==> src/rtl/cpu_pkg.sv <==
// Shared CPU definitions: ALU control codes, default datapath width, multiplier FSM states.
package cpu_pkg;

  localparam int unsigned XLEN_DEFAULT = 32;

  localparam logic [3:0] ALU_AND  = 4'b0000;
  localparam logic [3:0] ALU_OR   = 4'b0001;
  localparam logic [3:0] ALU_ADD  = 4'b0010;
  localparam logic [3:0] ALU_SLL  = 4'b0011;
  localparam logic [3:0] ALU_MUL  = 4'b0100;
  localparam logic [3:0] ALU_MULH = 4'b0101;
  localparam logic [3:0] ALU_SUB  = 4'b0110;
  localparam logic [3:0] ALU_XOR  = 4'b1000;
  localparam logic [3:0] ALU_SRL  = 4'b1010;
  localparam logic [3:0] ALU_SRA  = 4'b1011;
  localparam logic [3:0] ALU_INV  = 4'b1111;

  typedef enum logic [1:0] {
    MUL_IDLE = 2'b00,
    MUL_CALC = 2'b01,
    MUL_SIGN = 2'b10,
    MUL_DONE = 2'b11
  } mul_state_e;

endpackage

==> src/rtl/alu_mul_unit.sv <==
// Multi-cycle shift-add multiplier (MUL/MULH) for the EX stage with start/busy/done handshake.
module alu_mul_unit
  import cpu_pkg::*;
#(
  parameter int unsigned XLEN = XLEN_DEFAULT
) (
  input  logic            clk,
  input  logic            rst_n,
  input  logic            start,
  input  logic [3:0]      alu_ctrl,
  input  logic [XLEN-1:0] op_a,
  input  logic [XLEN-1:0] op_b,
  input  logic            flush,
  output logic            busy,
  output logic            done,
  output logic [XLEN-1:0] result
);

  localparam int unsigned CNT_W = $clog2(XLEN);
  localparam int unsigned ACC_W = 2 * XLEN;

  mul_state_e         state;
  logic [CNT_W-1:0]   cnt;
  logic [ACC_W-1:0]   acc;
  logic [ACC_W-1:0]   mcand;
  logic [XLEN-1:0]    mplier;
  logic               sign_q;
  logic               hi_q;

  logic               accept_c;
  logic [XLEN-1:0]    abs_a_c;
  logic [XLEN-1:0]    abs_b_c;
  logic [ACC_W-1:0]   product_c;

  // Request qualification and operand magnitudes; |-2^(XLEN-1)| wraps to itself, which is the correct unsigned value.
  always_comb begin
    accept_c  = start && ((alu_ctrl == ALU_MUL) || (alu_ctrl == ALU_MULH)) &&
                ((state == MUL_IDLE) || (state == MUL_DONE));
    abs_a_c   = op_a[XLEN-1] ? (~op_a + XLEN'(1)) : op_a;
    abs_b_c   = op_b[XLEN-1] ? (~op_b + XLEN'(1)) : op_b;
    product_c = sign_q ? (~acc + ACC_W'(1)) : acc;
  end

  // FSM, counter and shift-add datapath; flush has priority over any request.
  always_ff @(posedge clk or negedge rst_n) begin
    if (!rst_n) begin
      state  <= MUL_IDLE;
      cnt    <= '0;
      acc    <= '0;
      mcand  <= '0;
      mplier <= '0;
      sign_q <= 1'b0;
      hi_q   <= 1'b0;
      busy   <= 1'b0;
      done   <= 1'b0;
      result <= '0;
    end else begin
      done <= 1'b0;
      if (flush) begin
        state <= MUL_IDLE;
        busy  <= 1'b0;
      end else begin
        case (state)
          MUL_IDLE, MUL_DONE: begin
            if (accept_c) begin
              mcand  <= {{XLEN{1'b0}}, abs_a_c};
              mplier <= abs_b_c;
              sign_q <= op_a[XLEN-1] ^ op_b[XLEN-1];
              hi_q   <= (alu_ctrl == ALU_MULH);
              cnt    <= CNT_W'(XLEN - 1);
              acc    <= '0;
              busy   <= 1'b1;
              state  <= MUL_CALC;
            end else begin
              state  <= MUL_IDLE;
            end
          end
          MUL_CALC: begin
            if (mplier[0]) begin
              acc <= acc + mcand;
            end
            mcand  <= mcand << 1;
            mplier <= mplier >> 1;
            cnt    <= cnt - CNT_W'(1);
            if (cnt == '0) begin
              state <= MUL_SIGN;
            end
          end
          MUL_SIGN: begin
            result <= hi_q ? product_c[ACC_W-1:XLEN] : product_c[XLEN-1:0];
            busy   <= 1'b0;
            done   <= 1'b1;
            state  <= MUL_DONE;
          end
          default: begin
            state <= MUL_IDLE;
            busy  <= 1'b0;
          end
        endcase
      end
    end
  end

endmodule

==> config.mk <==
export PLATFORM = asap7
export DESIGN_NAME = alu_mul_unit
export DESIGN_NICKNAME = d
export VERILOG_FILES = /design/src/rtl/cpu_pkg.sv /design/src/rtl/alu_mul_unit.sv
export SDC_FILE = /design/constraint.sdc
export NUM_CORES = 1
export LEC_CHECK = 0
export BUFFER_PORTS_ARGS = -buffer_cell BUFx2_ASAP7_75t_R
export CORE_ASPECT_RATIO = 1.4
export CORE_MARGIN = 0.75
export CORE_UTILIZATION = 50
export CORNER = BC
export CTS_CLUSTER_DIAMETER = 50
export CTS_CLUSTER_SIZE = 28
export DETAILED_ROUTE_END_ITERATION = 8
export PLACE_DENSITY = 0.69
export SETUP_SLACK_MARGIN = 5.0
export SLEW_MARGIN = 20
export SYNTH_ARGS = -nofsm -noshare
export SYNTH_HDL_FRONTEND = slang
export SYNTH_SLANG_ARGS = --single-unit
==> constraint.sdc <==
# times in ps, capacitances in fF
create_clock -name clk -period 380 [get_ports clk]
set_input_delay 76 -clock clk [delete_from_list [all_inputs] [get_ports clk]]
set_output_delay 76 -clock clk [all_outputs]
set_load 5 [all_outputs]
==> asap7_excerpts/config.mk <==
# From asap7/config.mk (excerpt)
# The design's config.mk overrides what is set with ?=.
export DONT_USE_CELLS          = *x1p*_ASAP7* *xp*_ASAP7*
export DONT_USE_CELLS          += SDF* ICG*
export PLACE_DENSITY ?= 0.60
export MIN_ROUTING_LAYER       ?= M2
export MIN_CLK_ROUTING_LAYER   ?= M4
export MAX_ROUTING_LAYER       ?= M7
==> asap7_excerpts/tech.lef <==
# From asap7/lef/asap7_tech_1x_201209.lef (excerpt)
LAYER M2
  TYPE ROUTING ;
  DIRECTION HORIZONTAL ;
  WIDTH 0.018 ;
  PITCH 0.045 0.036 ;
END M2
LAYER M3
  TYPE ROUTING ;
  DIRECTION VERTICAL ;
  PITCH 0.036 ;
  WIDTH 0.018 ;
END M3
LAYER M4
  TYPE ROUTING ;
  DIRECTION HORIZONTAL ;
  PITCH 0.048 ;
  WIDTH 0.024 ;
END M4
LAYER M5
  TYPE ROUTING ;
  DIRECTION VERTICAL ;
  PITCH 0.048 ;
  WIDTH 0.024 ;
END M5
LAYER M6
  TYPE ROUTING ;
  DIRECTION HORIZONTAL ;
  PITCH 0.064 ;
  WIDTH 0.032 ;
END M6
LAYER M7
  TYPE ROUTING ;
  DIRECTION VERTICAL ;
  PITCH 0.064 ;
  WIDTH 0.032 ;
  TYPE ROUTING ;
  DIRECTION VERTICAL ;
END M7
# From asap7/lef/asap7sc7p5t_28_R_1x_220121a.lef (excerpt)
SITE asap7sc7p5t
  CLASS CORE ;
  SIZE 0.054 BY 0.270 ;
END asap7sc7p5t
==> asap7_excerpts/setRC.tcl <==
# From asap7/setRC.tcl (excerpt)
# kohm/um and fF/um, for estimates until the routed wires are extracted.
set_layer_rc -layer M2 -resistance 4.62311E-02 -capacitance 1.84542E-01
set_layer_rc -layer M3 -resistance 3.63251E-02 -capacitance 1.53955E-01
set_layer_rc -layer M4 -resistance 2.03083E-02 -capacitance 1.89434E-01
set_layer_rc -layer M5 -resistance 1.93005E-02 -capacitance 1.71593E-01
set_layer_rc -layer M6 -resistance 1.18619E-02 -capacitance 1.76146E-01
set_layer_rc -layer M7 -resistance 1.25311E-02 -capacitance 1.47030E-01
set_wire_rc -signal -resistance 3.23151E-02 -capacitance 1.73323E-01
set_wire_rc -clock -resistance 5.13971E-02 -capacitance 1.44549E-01
==> asap7_excerpts/cells.lib <==
/* Parts of the Liberty data used for synthesis and timing (excerpt, values as in the source). It
   holds, for a selection of cell families, the type with the most total area after synthesis of run
   1. It also covers part of the worst setup path after synthesis of run 1. Some of that path's arcs
   have their delay table, in full. Of an arc's conditions, only those that set its delay on the
   path are kept. All files have the units and conditions of the first. Other cells, attributes and
   tables are omitted. */
/* asap7/lib/NLDM/asap7sc7p5t_AO_RVT_FF_nldm_211120.lib.gz */
library (asap7sc7p5t_AO_RVT_FF_nldm_211120) {
  delay_model : table_lookup;
  capacitive_load_unit (1,ff);
  leakage_power_unit : "1pW";
  time_unit : "1ps";
  voltage_unit : "1V";
  input_threshold_pct_fall : 50;
  input_threshold_pct_rise : 50;
  nom_temperature : 0;
  nom_voltage : 0.77;
  output_threshold_pct_fall : 50;
  output_threshold_pct_rise : 50;
  slew_lower_threshold_pct_fall : 10;
  slew_lower_threshold_pct_rise : 10;
  slew_upper_threshold_pct_fall : 90;
  slew_upper_threshold_pct_rise : 90;
  operating_conditions (PVT_0P77V_0C) {
    process : 1;
    temperature : 0;
    voltage : 0.77;
  }
  lu_table_template (delay_template_7x7_x1) {
    variable_1 : input_net_transition;
    variable_2 : total_output_net_capacitance;
  }
  cell (AO21x1_ASAP7_75t_R) {
    area : 0.08748;
    leakage_power () {
      value : 82.0151;
    }
    pin (Y) {
      direction : output;
      function : "(A1 * A2) + (B)";
      max_capacitance : 46.08;
    }
    pin (A1) {
      direction : input;
      capacitance : 0.620008;
    }
    pin (A2) {
      direction : input;
      capacitance : 0.634173;
    }
    pin (B) {
      direction : input;
      capacitance : 0.634463;
    }
  }
  cell (AOI21x1_ASAP7_75t_R) {
    area : 0.11664;
    pin (Y) {
      direction : output;
      function : "(!A1 * !B) + (!A2 * !B)";
      max_capacitance : 23.04;
      timing () {
        related_pin : "B";
        timing_sense : negative_unate;
        timing_type : combinational;
        when : "(A1 * !A2)";
        cell_rise (delay_template_7x7_x1) {
          index_1 ("5, 10, 20, 40, 80, 160, 320");
          index_2 ("0.36, 0.72, 1.44, 2.88, 5.76, 11.52, 23.04");
          values ( \
            "6.58224, 7.57425, 9.47029, 13.229, 20.5693, 35.1955, 64.3612", \
            "8.05003, 9.04459, 10.9626, 14.6989, 22.0752, 36.696, 65.8836", \
            "10.1169, 11.4443, 13.8547, 17.8818, 25.2913, 39.8242, 68.9943", \
            "12.9424, 14.6526, 17.8209, 23.0963, 31.6689, 46.3363, 75.462", \
            "16.785, 19.029, 23.0274, 29.9133, 41.2563, 59.0409, 88.1461", \
            "22.3696, 25.2988, 30.3598, 39.3327, 54.1722, 77.5126, 113.554", \
            "30.5717, 34.2711, 40.972, 52.4448, 71.599, 102.22, 149.492" \
          );
        }
      }
    }
    pin (A1) {
      direction : input;
      capacitance : 1.23979;
    }
    pin (A2) {
      direction : input;
      capacitance : 1.08977;
    }
    pin (B) {
      direction : input;
      capacitance : 1.24162;
    }
  }
}
/* asap7/lib/NLDM/asap7sc7p5t_OA_RVT_FF_nldm_211120.lib.gz */
library (asap7sc7p5t_OA_RVT_FF_nldm_211120) {
  lu_table_template (delay_template_7x7_x1) {
    variable_1 : input_net_transition;
    variable_2 : total_output_net_capacitance;
  }
  cell (OA211x2_ASAP7_75t_R) {
    area : 0.11664;
    pin (Y) {
      direction : output;
      function : "(A1 * B * C) + (A2 * B * C)";
      max_capacitance : 92.16;
      timing () {
        related_pin : "C";
        timing_sense : positive_unate;
        timing_type : combinational;
        when : "(A1 * A2 * B)";
        cell_fall (delay_template_7x7_x1) {
          index_1 ("5, 10, 20, 40, 80, 160, 320");
          index_2 ("1.44, 2.88, 5.76, 11.52, 23.04, 46.08, 92.16");
          values ( \
            "27.1437, 30.0481, 34.6625, 42.3958, 56.3538, 83.3534, 137.074", \
            "28.6706, 31.5883, 36.2155, 43.9349, 57.895, 84.929, 138.605", \
            "31.9513, 34.8739, 39.486, 47.2416, 61.2327, 88.2592, 141.959", \
            "39.046, 41.9706, 46.5695, 54.2892, 68.2576, 95.2904, 148.977", \
            "51.105, 54.2167, 59.0118, 66.8086, 80.8461, 107.709, 161.442", \
            "68.6112, 72.0345, 77.2663, 85.5249, 99.8177, 126.838, 180.398", \
            "94.7547, 98.6063, 104.514, 113.382, 128.08, 155.176, 208.584" \
          );
        }
      }
    }
    pin (A1) {
      direction : input;
      capacitance : 0.541166;
    }
    pin (A2) {
      direction : input;
      capacitance : 0.570419;
    }
    pin (B) {
      direction : input;
      capacitance : 0.437017;
    }
    pin (C) {
      direction : input;
      capacitance : 0.447261;
    }
  }
}
/* asap7/lib/NLDM/asap7sc7p5t_SIMPLE_RVT_FF_nldm_211120.lib.gz */
library (asap7sc7p5t_SIMPLE_RVT_FF_nldm_250407) {
  lu_table_template (delay_template_7x7) {
    variable_1 : input_net_transition;
    variable_2 : total_output_net_capacitance;
  }
  cell (OR4x1_ASAP7_75t_R) {
    area : 0.10206;
    pin (Y) {
      direction : output;
      function : "(A) + (B) + (C) + (D)";
      max_capacitance : 46.08;
      timing () {
        related_pin : "B";
        timing_sense : positive_unate;
        timing_type : combinational;
        cell_fall (delay_template_7x7) {
          index_1 ("5, 10, 20, 40, 80, 160, 320");
          index_2 ("0.72, 1.44, 2.88, 5.76, 11.52, 23.04, 46.08");
          values ( \
            "23.7375, 26.6206, 31.3224, 39.2383, 53.3601, 80.29, 133.599", \
            "24.6858, 27.5613, 32.2623, 40.1823, 54.3012, 81.2437, 134.549", \
            "26.8262, 29.6945, 34.3977, 42.3257, 56.4516, 83.3903, 136.705", \
            "30.6761, 33.656, 38.4304, 46.4657, 60.6175, 87.5741, 140.866", \
            "36.7553, 39.7957, 44.6894, 52.8877, 67.3359, 94.4555, 147.783", \
            "47.0093, 50.2154, 55.2873, 63.6032, 78.1147, 105.36, 159.013", \
            "63.9752, 67.4709, 72.9623, 81.5975, 96.3486, 123.581, 177.147" \
          );
        }
      }
    }
    pin (A) {
      direction : input;
      capacitance : 0.65693;
    }
    pin (B) {
      direction : input;
      capacitance : 0.613645;
    }
    pin (C) {
      direction : input;
      capacitance : 0.612334;
    }
    pin (D) {
      direction : input;
      capacitance : 0.630443;
    }
  }
  cell (XNOR2x2_ASAP7_75t_R) {
    area : 0.16038;
    cell_leakage_power : 154.365;
    leakage_power () {
      value : 154.365;
    }
    pin (Y) {
      direction : output;
      function : "(A * B) + (!A * !B)";
      max_capacitance : 92.16;
    }
    pin (A) {
      direction : input;
      capacitance : 1.08224;
    }
    pin (B) {
      direction : input;
      capacitance : 1.01434;
    }
  }
}
/* asap7/lib/NLDM/asap7sc7p5t_SEQ_RVT_FF_nldm_220123.lib */
library (asap7sc7p5t_SEQ_RVT_FF_nldm_220123) {
  cell (DFFASRHQNx1_ASAP7_75t_R) {
    area : 0.37908;
    leakage_power () {
      value : 190.671;
    }
    pin (QN) {
      direction : output;
      function : "IQN";
      max_capacitance : 46.08;
    }
    pin (CLK) {
      direction : input;
      capacitance : 0.503152;
    }
    pin (D) {
      direction : input;
      capacitance : 0.623429;
    }
    pin (RESETN) {
      direction : input;
      capacitance : 0.802909;
    }
    pin (SETN) {
      direction : input;
      capacitance : 1.16446;
    }
    ff (IQN,IQNN) {
      clear : "!SETN";
      clocked_on : "CLK";
      next_state : "!D";
      preset : "!RESETN";
    }
  }
}
## Word level (Yosys, flattened, before mapping)

Index checks and enable logic that the tools add are counted.

- Register bits after elaboration: 203
- Input port bits: 72
- Output and inout port bits: 34
- Word-level logic and storage cells: 65

- $add $sub $neg: 5
- Equal/unequal tests: 9
- Muxes and demuxes: 22
- Bitwise operators: 5
- Reduce and logical (&&, ||, !) cells: 14

Operators by type and width:

| cell | number |
|---|---|
| $mux W64 | 4 |
| $pmux W64 S2 | 2 |
| $mux W32 | 4 |
| $add A32 B1 Y32 const B | 2 |
| $add A64 B1 Y64 const B | 1 |
| $add A64 B64 Y64 | 1 |
| $not A32 Y32 | 2 |
| $not A64 Y64 | 1 |
| $pmux W32 S2 | 1 |
| $pmux W5 S2 | 1 |
| $eq A4 B3 Y1 const B | 2 |
| $ne A3 B3 Y1 const B | 2 |
| $pmux W2 S3 | 1 |
| $reduce_and A3 Y1 | 2 |
| $logic_not A5 Y1 | 1 |
| $mux W1 | 5 |
| $mux W5 | 1 |
| $sub A5 B1 Y5 const B | 1 |
| $eq A2 B2 Y1 const B | 2 |
| $mux W2 | 2 |
| $ne A2 B2 Y1 const B | 2 |
| $reduce_and A2 Y1 | 2 |
| $reduce_and A4 Y1 | 1 |
| $reduce_bool A3 Y1 | 1 |
| other kinds (9) | 11 |

## Logic depth before layout (Yosys ltp)

Gate-level depths: netlist of run 1.

- Depth after elaboration: 7
- Depth in mapped cells: 12
- Mapped depth without buffers: 11

## Worst setup path after synthesis of run 1

OpenSTA, ideal clock, no wires.

- Kind: input to register
- From: in op_a[4]
- To: reg mcand[31]
- Setup time: 15.1 ps
- Arrival: 341.0 ps
- Data required time: 364.9 ps
- Setup slack: 23.9 ps
- Stages on the path: 9
- Cell sequence: OR5x2 -> OR4x1 -> OR3x2 -> OR3x2 -> OR4x2 -> OR3x2 -> OR5x1 -> OA211x2 -> AOI21x1

- Word-level cells in the longest chain between the ends: 5

Ends and longest elaborated chain:

| element | line | RTL |
|---|---|---|
| start, declared | alu_mul_unit.sv:11 | `input logic [XLEN-1:0] op_a,` |
| $not A32 Y32 | alu_mul_unit.sv:39 | `abs_a_c = op_a[XLEN-1] ? (~op_a + XLEN'(1)) : op_a;` |
| $add A32 B1 Y32 | alu_mul_unit.sv:39 |  |
| $mux W32 | alu_mul_unit.sv:39 |  |
| $mux W64 | alu_mul_unit.sv:65 | `if (accept_c) begin` |
| $pmux W64 S2 | alu_mul_unit.sv:63 | `case (state)` |
| end signal, assigned | alu_mul_unit.sv:66 | `mcand <= {{XLEN{1'b0}}, abs_a_c};` |
| end signal, assigned | alu_mul_unit.sv:82 | `mcand <= mcand << 1;` |
| end, declared | alu_mul_unit.sv:25 | `logic [ACC_W-1:0] mcand;` |

Every way passes these cells. The select of a mux whose other input is x is not followed.
A chain may end at the register's enable or synchronous reset.

## Worst setup path after layout of run 1

- From: reg acc[1]
- To: reg result[29]

- Word-level cells in the longest chain between the ends: 4

Ends and longest elaborated chain:

| element | line | RTL |
|---|---|---|
| start, declared | alu_mul_unit.sv:24 | `logic [ACC_W-1:0] acc;` |
| start signal, assigned | alu_mul_unit.sv:80 | `acc <= acc + mcand;` |
| $not A64 Y64 | alu_mul_unit.sv:41 | `product_c = sign_q ? (~acc + ACC_W'(1)) : acc;` |
| $add A64 B1 Y64 | alu_mul_unit.sv:41 |  |
| $mux W64 | alu_mul_unit.sv:41 |  |
| $mux W32 | alu_mul_unit.sv:90 | `result <= hi_q ? product_c[ACC_W-1:XLEN] : product_c[XLEN-1:0];` |
| end signal, assigned | alu_mul_unit.sv:90 |  |
| end, declared | alu_mul_unit.sv:16 | `output logic [XLEN-1:0] result` |

Every way passes these cells.

## Use of the excerpt's cells after synthesis of run 1

Instances and area:

| cell type | number | area (µm²) |
|---|---|---|
| DFFASRHQNx1 | 203 | 76.953 |
| XNOR2x2 | 138 | 22.132 |
| AO21x1 | 199 | 17.409 |
| OA211x2 | 98 | 11.431 |
| AOI21x1 | 90 | 10.498 |
| OR4x1 | 22 | 2.245 |
| other types (42) | 1464 | 152.478 |
| total | 2214 | 293.145 |

## Worst setup path after synthesis of run 1, arc by arc

OpenSTA, ideal clock, no wires.

- Kind: input to register
- Arrival at the input port: 76.0 ps

Arc by arc:

| cell type | pins | transitions | input transition (ps) | fanout | load (fF) | arc delay (ps) |
|---|---|---|---|---|---|---|
| OR5x2 | E to Y | fall to fall | 0.0 | 4 | 2.84 | 41.4 |
| OR4x1 | B to Y | fall to fall | 17.9 | 3 | 1.87 | 30.7 |
| OR3x2 | C to Y | fall to fall | 15.8 | 6 | 3.73 | 30.6 |
| OR3x2 | B to Y | fall to fall | 16.0 | 5 | 3.07 | 29.6 |
| OR4x2 | C to Y | fall to fall | 14.4 | 5 | 3.58 | 37.4 |
| OR3x2 | B to Y | fall to fall | 17.7 | 2 | 1.64 | 27.1 |
| OR5x1 | E to Y | fall to fall | 10.7 | 1 | 0.44 | 31.2 |
| OA211x2 | C to Y | fall to fall | 9.8 | 1 | 1.24 | 28.2 |
| AOI21x1 | B to Y | fall to rise | 10.8 | 1 | 0.62 | 9.0 |

- Arrival: 341.0 ps
- Data required time: 364.9 ps
- Setup slack: 23.9 ps

==> results of run 1 <==
[cells in the final DEF, fill, tap and decap left out, drive strengths merged, types with 62 or more instances in the layout]
cell	netlist	layout
BUF	205	221
DFFASRHQN	203	203
TIEHI	1	203
AO21	199	199
OA21	139	139
XNOR2	138	138
NAND2	120	120
AND2	113	113
XOR2	104	104
OA211	98	98
INV	95	95
AND4	93	93
OAI21	90	90
AOI21	90	90
OR3	81	81
AND3	65	65
OR2	62	62
[report_power, final]
group | internal, mW | total, mW | switching, mW | leakage, nW
Clock | 0.236 | 0.520 | 0.284 | 3.33
Combinational | 2.66 | 5.43 | 2.76 | 163
Sequential | 1.32 | 1.92 | 0.602 | 23.4
[cell families after synthesis]
logic type	Yosys count	synth area share, %
AO/OA/AOI/OAI	804	32.09
AND/OR/NAND/NOR	635	20.35
buffers and inverters	300	6.729
XOR/XNOR	242	13.24
flip-flops	203	26.25
adder cells (fa/ha/maj)	29	1.323
other	1	0.01492
[worst max-delay path by stage]
stage                  from         end  slack, ps  cells past startpoint
finish               acc[1]  result[29]         38                      9
global route         acc[1]     acc[52]         30                     11
CTS                  acc[1]     acc[52]         41                     11
detailed placement  op_a[3]   mcand[31]          8                     10
global placement    op_a[3]   mcand[31]          9                     10
floorplan           op_a[4]   mcand[31]         24                      9
[through the flow]
step,cells,utilization (%)
after floorplan,2416,-
after global placement,2630,53.54
after detailed placement,2630,53.54
after CTS,2642,54.15
after global routing,2643,54.21
final,2643,54.21
[state kept, by name (all words and copies together) (netlist names)]
register and flops:
mcand 64, state 2, hi_q 1, acc 64
done 1, mplier 32, cnt 5, busy 1
result 32, sign_q 1
[cell usage after synthesis, types with 16 or more instances]
library cell	count	area (um2)
DFFASRHQNx1	203	76.95
AO21x1	199	17.41
BUFx2	192	14.00
OA21x2	139	14.19
XNOR2x2	138	22.13
NAND2x1	120	10.50
AND2x2	113	9.885
XOR2x2	104	16.68
OA211x2	98	11.43
INVx1	95	4.155
AND4x1	93	9.492
AOI21x1	90	10.50
OAI21x1	90	10.50
OR3x1	78	6.823
AND3x1	65	5.686
OR2x2	59	5.161
OAI22x1	46	6.707
OA22x2	32	4.666
AO221x1	30	4.374
NOR2x1	30	2.624
MAJx2	28	3.674
OR4x1	22	2.245
AOI211x1	18	3.149
AND5x1	16	1.866
[area by class of cell]
| class | count | area, um2 | area share, % |
|---|---|---|---|
| well taps | 210 | 6.124 | 1.952 |
| multi-input cells | 1710 | 196.5 | 62.64 |
| inverters | 95 | 4.155 | 1.325 |
| repair buffers | 210 | 17.57 | 5.601 |
| tie cells | 203 | 8.879 | 2.831 |
| flip-flops and latches | 203 | 76.95 | 24.53 |
| clock buffers | 11 | 3.091 | 0.9854 |
| clock inverters | 1 | 0.4374 | 0.1394 |
[routing by layer]
metal | up-vias | share of wire (%) | GRT usage, %
M7 | - | 0 | 0
M2 | 12700 | 34 | 27.26
M4 | 139 | 8.0 | 1.609
M6 | 0 | 0 | 0
M3 | 1324 | 55 | 29.84
M1 | 8218 | - | -
M5 | 0 | 3.1 | 2.765
[critical path, stage by stage, from the launching register on]
cell and delay [ps]:
DFFASRHQNx1 58, AND5x1 46, AND5x1 47, AND5x1 38
AND5x1 33, AND4x1 27, AO21x1 16, XNOR2x2 24
OA211x2 23, AOI21x1 10
==> results_dict.tcl, run 1 <==
set metrics [dict create \
    tightest_slew_ps 184.5 \
    max-vdd-ir-drop_v 0.006426 \
    wl_m4_um 569 \
    period_needed_ps 341.7 \
    syn_area_per_cell_um2 0.1324 \
    r2r_start "acc[1]" \
    grt_max_degree 77 \
    setup_viol 0 \
    rows 105 \
    drive_above_1_share_pct 39.75 \
    start_util_pct 50.66 \
    max_cap_viol_count 0 \
    dp_slack_ps 7.759 \
    dr.pass1.iters 6 \
    hold_path_class "in -> reg" \
    setup_ws_ps 38.30 \
    grt_overflow 0 \
    die-width_um 21.96 \
    slew_viol_final 0 \
    cts_made_buffers 11 \
    antennaDiodeCount 0 \
    cts_buffer_depth 3 \
    viasPerCell 8.467 \
    clk_latency_ps 64 \
    postCtsHoldBufs 0 \
    routed-wl-m3_um 3933 \
    cts_resized 0 \
    drc 0 \
    critical_path.max_fanout 7 \
    powerDensity_nw_per_um2 25080 \
    first_global_vias 20210 \
    drtAntennaViolNets 0 \
    fillers 3022 \
    ys_async_sr_fraction_pct 100.0 \
    end_kind "flip-flop" \
    htreeDepth 1 \
    drt_iter0_drc 709 \
    syn_inst 2214 \
    syn_to_final_growth_pct 7.008 \
    yosys_warnings 1 \
    yosys_most_used_dff "DFFASRHQNx1" \
    p_leak_nw 189.3 \
    final-hold-violation-count 0 \
    grt_pass1_wl_um 10910 \
    pin_count 106 \
    p_total_mw 7.867 \
    whs_ps 23.73 \
    cp_data_required_time_ps 425 \
    coreArea_um2 578.7 \
    critPathLaunchType "flip-flop" \
    clock-sinks 203 \
    root_buffer "BUFx8" \
    hold_depth 2 \
    wl_um 7139 \
    status "finished, final reports clean" \
    grt_use_total_pct 12.82 \
    clkTransAtPathRegs_ps 17 \
    wl_per_cell_um 2.701 \
    syn_area_um2 293.1 \
    regToRegSetupSlack_ps 38 \
    period_share_pct 89.92 \
    fin_area_um2 313.7 \
    yosysSeqAreaShare_pct 26.25 \
    timing.rr.end "result[29]" \
    ys_ff_latch 203 \
    port_buffers 105 \
    synth_cell_types 48 \
    dpl.hpwl_um 5683 \
    place.gp.congestion 0.6304 \
    die_area_um2 662.2 \
    die_y_um 30.15 \
    cts_tree "built" \
    r2r_cells 9 \
    routedLengthm2_um 2413 \
    vias 22380 \
    cts_setup_buffers 0 \
    setup_tns_ps 0 \
    finClkSkew_ps 7.312 \
    placed_area_um2 309.8 \
    crit_type "reg -> reg" \
    worstHoldStart "flush" \
    fmax_ghz 2.927 \
    finalNetCount 2507 \
    slew_headroom_pct 42.35 \
    crit_arrival_ps 387 \
    rsz0062_at_grt "false" \
    min_to "state[0]" \
]
Note: power is estimated with default switching activity, not from simulation.
==> run 2, diff against run 1 <==
- CTS_BUF_LIST: not set -> BUFx8_ASAP7_75t_R BUFx16f_ASAP7_75t_R
- SLEW_MARGIN: 20 -> not set
==> run 2 against run 1 <==
Hold slack worse by 0.093 ps. Worst setup slack improved by 0.59 ps. Die area did not move. Sequential power is essentially flat. Critical path type unchanged. Critical endpoint unchanged.
==> results_dict.tcl, run 2 (synthesis results as in run 1) <==
set metrics [dict create \
    period_needed_ps 341.1 \
    hold_path_class "in -> reg" \
    antennaDiodeCount 0 \
    dr.pass1.iters 6 \
    die_area_um2 662.2 \
    slew_viol_final 0 \
    postCtsHoldBufs 0 \
    p_leak_nw 189.0 \
    tightest_slew_ps 237.1 \
    syn_to_final_growth_pct 6.899 \
    utilization_pct 54.15 \
    crit_arrival_ps 387 \
    crit_type "reg -> reg" \
    finClkSkew_ps 7.822 \
    first_global_vias 20210 \
    fin_area_um2 313.4 \
    finalNonFillerCells 2642 \
    critPathLaunchType "flip-flop" \
    drive_above_1_share_pct 39.72 \
    htreeDepth 1 \
    busiest_layer "M3" \
    start_util_pct 50.66 \
    hold_depth 2 \
    finalNetCount 2506 \
    clock-sinks 203 \
    viasPerCell 8.506 \
    pin_count 106 \
    max-vdd-ir-drop_v 0.006444 \
    r2r_cells 9 \
    status "finished, final reports clean" \
    setup_tns_ps 0 \
    max_cap_viol_count 0 \
    root_buffer "BUFx8" \
    die-width_um 21.96 \
    cts_resized 0 \
    wl_um 7144 \
    grt_overflow 0 \
    cts_setup_buffers 0 \
    layout_common_cells "203 x DFFASRHQNx1, 203 x TIEHIx1, 199 x AO21x1, 139 x OA21x2, 138 x XNOR2x2" \
    wl_per_cell_um 2.704 \
    multi_input_area_um2 196.5 \
    grt_pass1_wl_um 10910 \
    seq_area_um2 76.95 \
    coreArea_um2 578.7 \
    clk_latency_ps 64 \
    fmax_ghz 2.932 \
    slew_headroom_pct 25.92 \
    grt.m4_usage_pct 1.609 \
    grtUsagem3_pct 29.84 \
    vias 22470 \
    die_y_um 30.15 \
    port_buffers 105 \
    placed_area_um2 309.8 \
    rows 105 \
    end_kind "flip-flop" \
    cts_tree "built" \
    powerDensity_nw_per_um2 25110 \
    place.gp.congestion 0.6304 \
    grt_use_m2_pct 27.26 \
    rsz0062_at_grt "false" \
    p_total_mw 7.868 \
    fillers 3021 \
    cts_made_buffers 11 \
    drtAntennaViolNets 0 \
    drc 0 \
    clkTransAtPathRegs_ps 17 \
    grt_max_degree 77 \
    cts_buffer_depth 3 \
    grt_use_total_pct 12.82 \
    period_share_pct 89.77 \
    dpl.hpwl_um 5683 \
    placed_cells 2630 \
    setup_viol 0 \
    cp_data_required_time_ps 426 \
    critical_path.max_fanout 7 \
    drt_iter0_drc 655 \
    final-hold-violation-count 0 \
    reg.largest.list "acc x64, mcand x64" \
]
[run 2: cell count changes in the layout (fill, tap and decap cells not counted)]
| cell | change |
|---|---|
| BUFx16f | -1 |
[run 2: critical path, cell delays in order, from the launching register on]
cell         delay [ps]
DFFASRHQNx1          58
AND5x1               46
AND5x1               47
AND5x1               38
AND5x1               33
AND4x1               28
AO21x1               16
XNOR2x2              24
OA211x2              23
AOI21x1              10
[run 2: routing by layer]
layer,vias to the layer above,wire length (um)
M7,-,0
M6,0,0
M5,2,219
M4,129,566
M3,1336,3945
M2,12790,2412
M1,8216,-
[run 2: final timing paths]
kind | slack, ps | startpoint | end
worst max-delay path | 39 | acc[1] | result[29]
worst min-delay path | 24 | flush | state[0]
worst min register to register | 38 | mplier[13] | mplier[13]
min in group asynchronous | 48 | rst_n | acc[63]
max in group asynchronous | 231 | rst_n | mplier[7]
worst max register to register | 39 | acc[1] | result[29]
[run 2: metrics by stage]
| step | hold slack [ps] | worst slack [ps] |
|---|---|---|
| 2_1_floorplan | 36.78 | 23.90 |
| 3_3_place_gp | 37.72 | 9.458 |
| 3_5_place_dp | 38.25 | 7.759 |
| 4_1_cts | 21.76 | 40.76 |
| 5_1_grt | 21.00 | 30.03 |
| 6_report | 23.63 | 38.89 |
[run 2: power by group]
group          switching [mW]  internal (mW)  leakage, nW
registers               0.603           1.32         23.4
clock network           0.286          0.236         3.33
logic                    2.76           2.66          162
total                    3.65           4.22          189
[run 2: layout make-up]
class | count | share of cell area (%)
Clock buffer | 11 | 0.9864
Tie cell | 203 | 2.833
Clock inverter | 1 | 0.1396
Tap cell | 210 | 1.954
Timing Repair Buffer | 209 | 5.504
Sequential cell | 203 | 24.56
Multi-Input combinational cell | 1710 | 62.70
Inverter | 95 | 1.326
==> run 3, diff against run 2 <==
- CORE_MARGIN: 0.75 -> 2
==> run 3 against run 2 <==
Hold slack gained 2.0 ps. Critical path depth up 2. Clock power is essentially flat. Global-route usage fell by 2.4 points. Core utilization rose by 0.12 points. Register-to-register slack barely moved. Sequential power about the same. Worst setup slack got worse by 0.27 ps. Wire length is 0.94% higher. Final cell count increased by 0.23%. Critical path type unchanged. Critical endpoint is now acc[40].
==> results_dict.tcl, run 3 (synthesis results as in run 1) <==
set metrics [dict create \
    status "finished, final reports clean" \
    final-hold-violation-count 0 \
    root_buffer "BUFx8" \
    dr.pass1.iters 4 \
    reg.largest.list "acc x64, mcand x64" \
    grt_overflow 0 \
    setup_tns_ps 0 \
    p_total_mw 7.873 \
    internal-power_mw 4.218 \
    drc 0 \
    clkPwrFrac_pct 6.6 \
    rsz0062_at_grt "false" \
    swShare_pct 46.42 \
    powerDensity_nw_per_um2 25070 \
    drive_above_1_share_pct 39.87 \
    period_needed_ps 341.4 \
    start_util_pct 50.66 \
    die-width_um 24.46 \
    clock-sinks 203 \
    grt_max_degree 65 \
    place.gp.congestion 0.6296 \
    cts_made_buffers 11 \
    fmax_ghz 2.929 \
    cts_tree "built" \
    critical_path.max_fanout 7 \
    crit_type "reg -> reg" \
    crit_arrival_ps 395 \
    drtAntennaViolNets 0 \
    syn_to_final_growth_pct 7.137 \
    power_switching_mw 3.655 \
    setup_viol 0 \
    power.share.combinational_pct 69.0 \
    fin_area_um2 314.1 \
    cp_data_required_time_ps 434 \
    htreeDepth 1 \
    wl_per_cell_um 2.723 \
    drt_iter0_drc 458 \
    max_cap_viol_count 0 \
    end_kind "flip-flop" \
    grt_pass1_wl_um 10880 \
    coreArea_um2 578.7 \
    pin_count 106 \
    clk_latency_ps 67 \
    placed_area_um2 310.5 \
    dp_slack_ps 2.773 \
    finClkSkew_ps 10.72 \
    p_leak_nw 189.8 \
    utilization_pct 54.27 \
    max-vdd-ir-drop_v 0.006402 \
    slew_viol_final 0 \
    hold_path_class "in -> reg" \
    grt_use_total_pct 10.47 \
    die_y_um 32.65 \
    wl_um 7211 \
    layout_common_cells "203 x DFFASRHQNx1, 203 x TIEHIx1, 199 x AO21x1, 139 x OA21x2, 138 x XNOR2x2" \
    tightest_slew_ps 177.2 \
    postCtsHoldBufs 0 \
    cts_buffer_depth 3 \
    clkTransAtPathRegs_ps 23 \
    port_buffers 105 \
    rows 105 \
    setup_ws_ps 38.62 \
    dpl.hpwl_um 5812 \
    slew_headroom_pct 44.61 \
    power_frac_seq_pct 24.3 \
    critPathLaunchType "flip-flop" \
    viasPerCell 8.482 \
    vias 22460 \
    cts_resized 0 \
    cts_setup_buffers 0 \
    period_share_pct 89.84 \
    first_global_vias 19900 \
    die_area_um2 798.8 \
    antennaDiodeCount 0 \
    finalNetCount 2512 \
]
==> run 3: changes by cell type in the layout (fill, tap and decap cells not counted) <==
cell,previous run,this run
BUFx3,96,99
BUFx6f,8,11
==> run 3: per-layer routing <==
metal	vias to the layer above	wire length (um)	share of wire (%)	track usage [%]
M1	8228	-	-	-
M2	12670	2396	33	22.33
M3	1430	3881	54	23.65
M4	133	717	9.9	2.088
M5	2	212	2.9	2.145
M6	0	3	0.042	0
M7	-	0	0	0
==> run 3: worst max-delay path, stage by stage, from the launching register on <==
cell	delay [ps]
DFFASRHQNx1	59
INVx1	26
FAx1	24
MAJx2	26
MAJx2	25
OA211x2	31
OA221x2	35
OAI21x1	23
AOI211x1	20
XNOR2x2	27
AO21x1	15
OA21x2	15
==> run 3: area by class of cell <==
| class | instances | area [um2] |
|---|---|---|
| fillers | 3088 | 264.6 |
| multi-input cells | 1710 | 196.5 |
| flip-flops and latches | 203 | 76.95 |
| repair buffers | 215 | 17.95 |
| tie cells | 203 | 8.879 |
| well taps | 210 | 6.124 |
| inverters | 95 | 4.155 |
| clock buffers | 11 | 3.091 |
| clock inverters | 1 | 0.4374 |
==> run 3: power groups by stage <==
| stage | registers (mW) | clock network, mW | logic (mW) |
|---|---|---|---|
| 6_report | 1.92 | 0.522 | 5.43 |
| 3_3_place_gp | 1.93 | 0 | 5.34 |
| 2_1_floorplan | 1.54 | 0 | 5.10 |
| 5_1_grt | 1.95 | 0.545 | 5.60 |
| 4_1_cts | 1.91 | 0.524 | 5.39 |
| 3_5_place_dp | 1.93 | 0 | 5.38 |
==> run 3: through the flow <==
stage / hold WS, ps / cells
2_1_floorplan: 36.78 / 2416
3_3_place_gp: 37.97 / 2636
3_5_place_dp: 38.36 / 2636
4_1_cts: 22.37 / 2648
5_1_grt: 23.08 / 2648
6_report: 25.60 / 2648
==> run 3: path summary, 6_finish.rpt <==
| check | startpoint | end | slack [ps] | cells after the start |
|---|---|---|---|---|
| min | flush | state[0] | 26 | 2 |
| min in group asynchronous | rst_n | result[24] | 31 | 1 |
| min reg2reg | mplier[13] | mplier[13] | 39 | 1 |
| max | acc[1] | acc[40] | 39 | 11 |
| max in group asynchronous | rst_n | cnt[4] | 255 | 2 |
| max reg2reg | acc[1] | acc[40] | 39 | 11 |
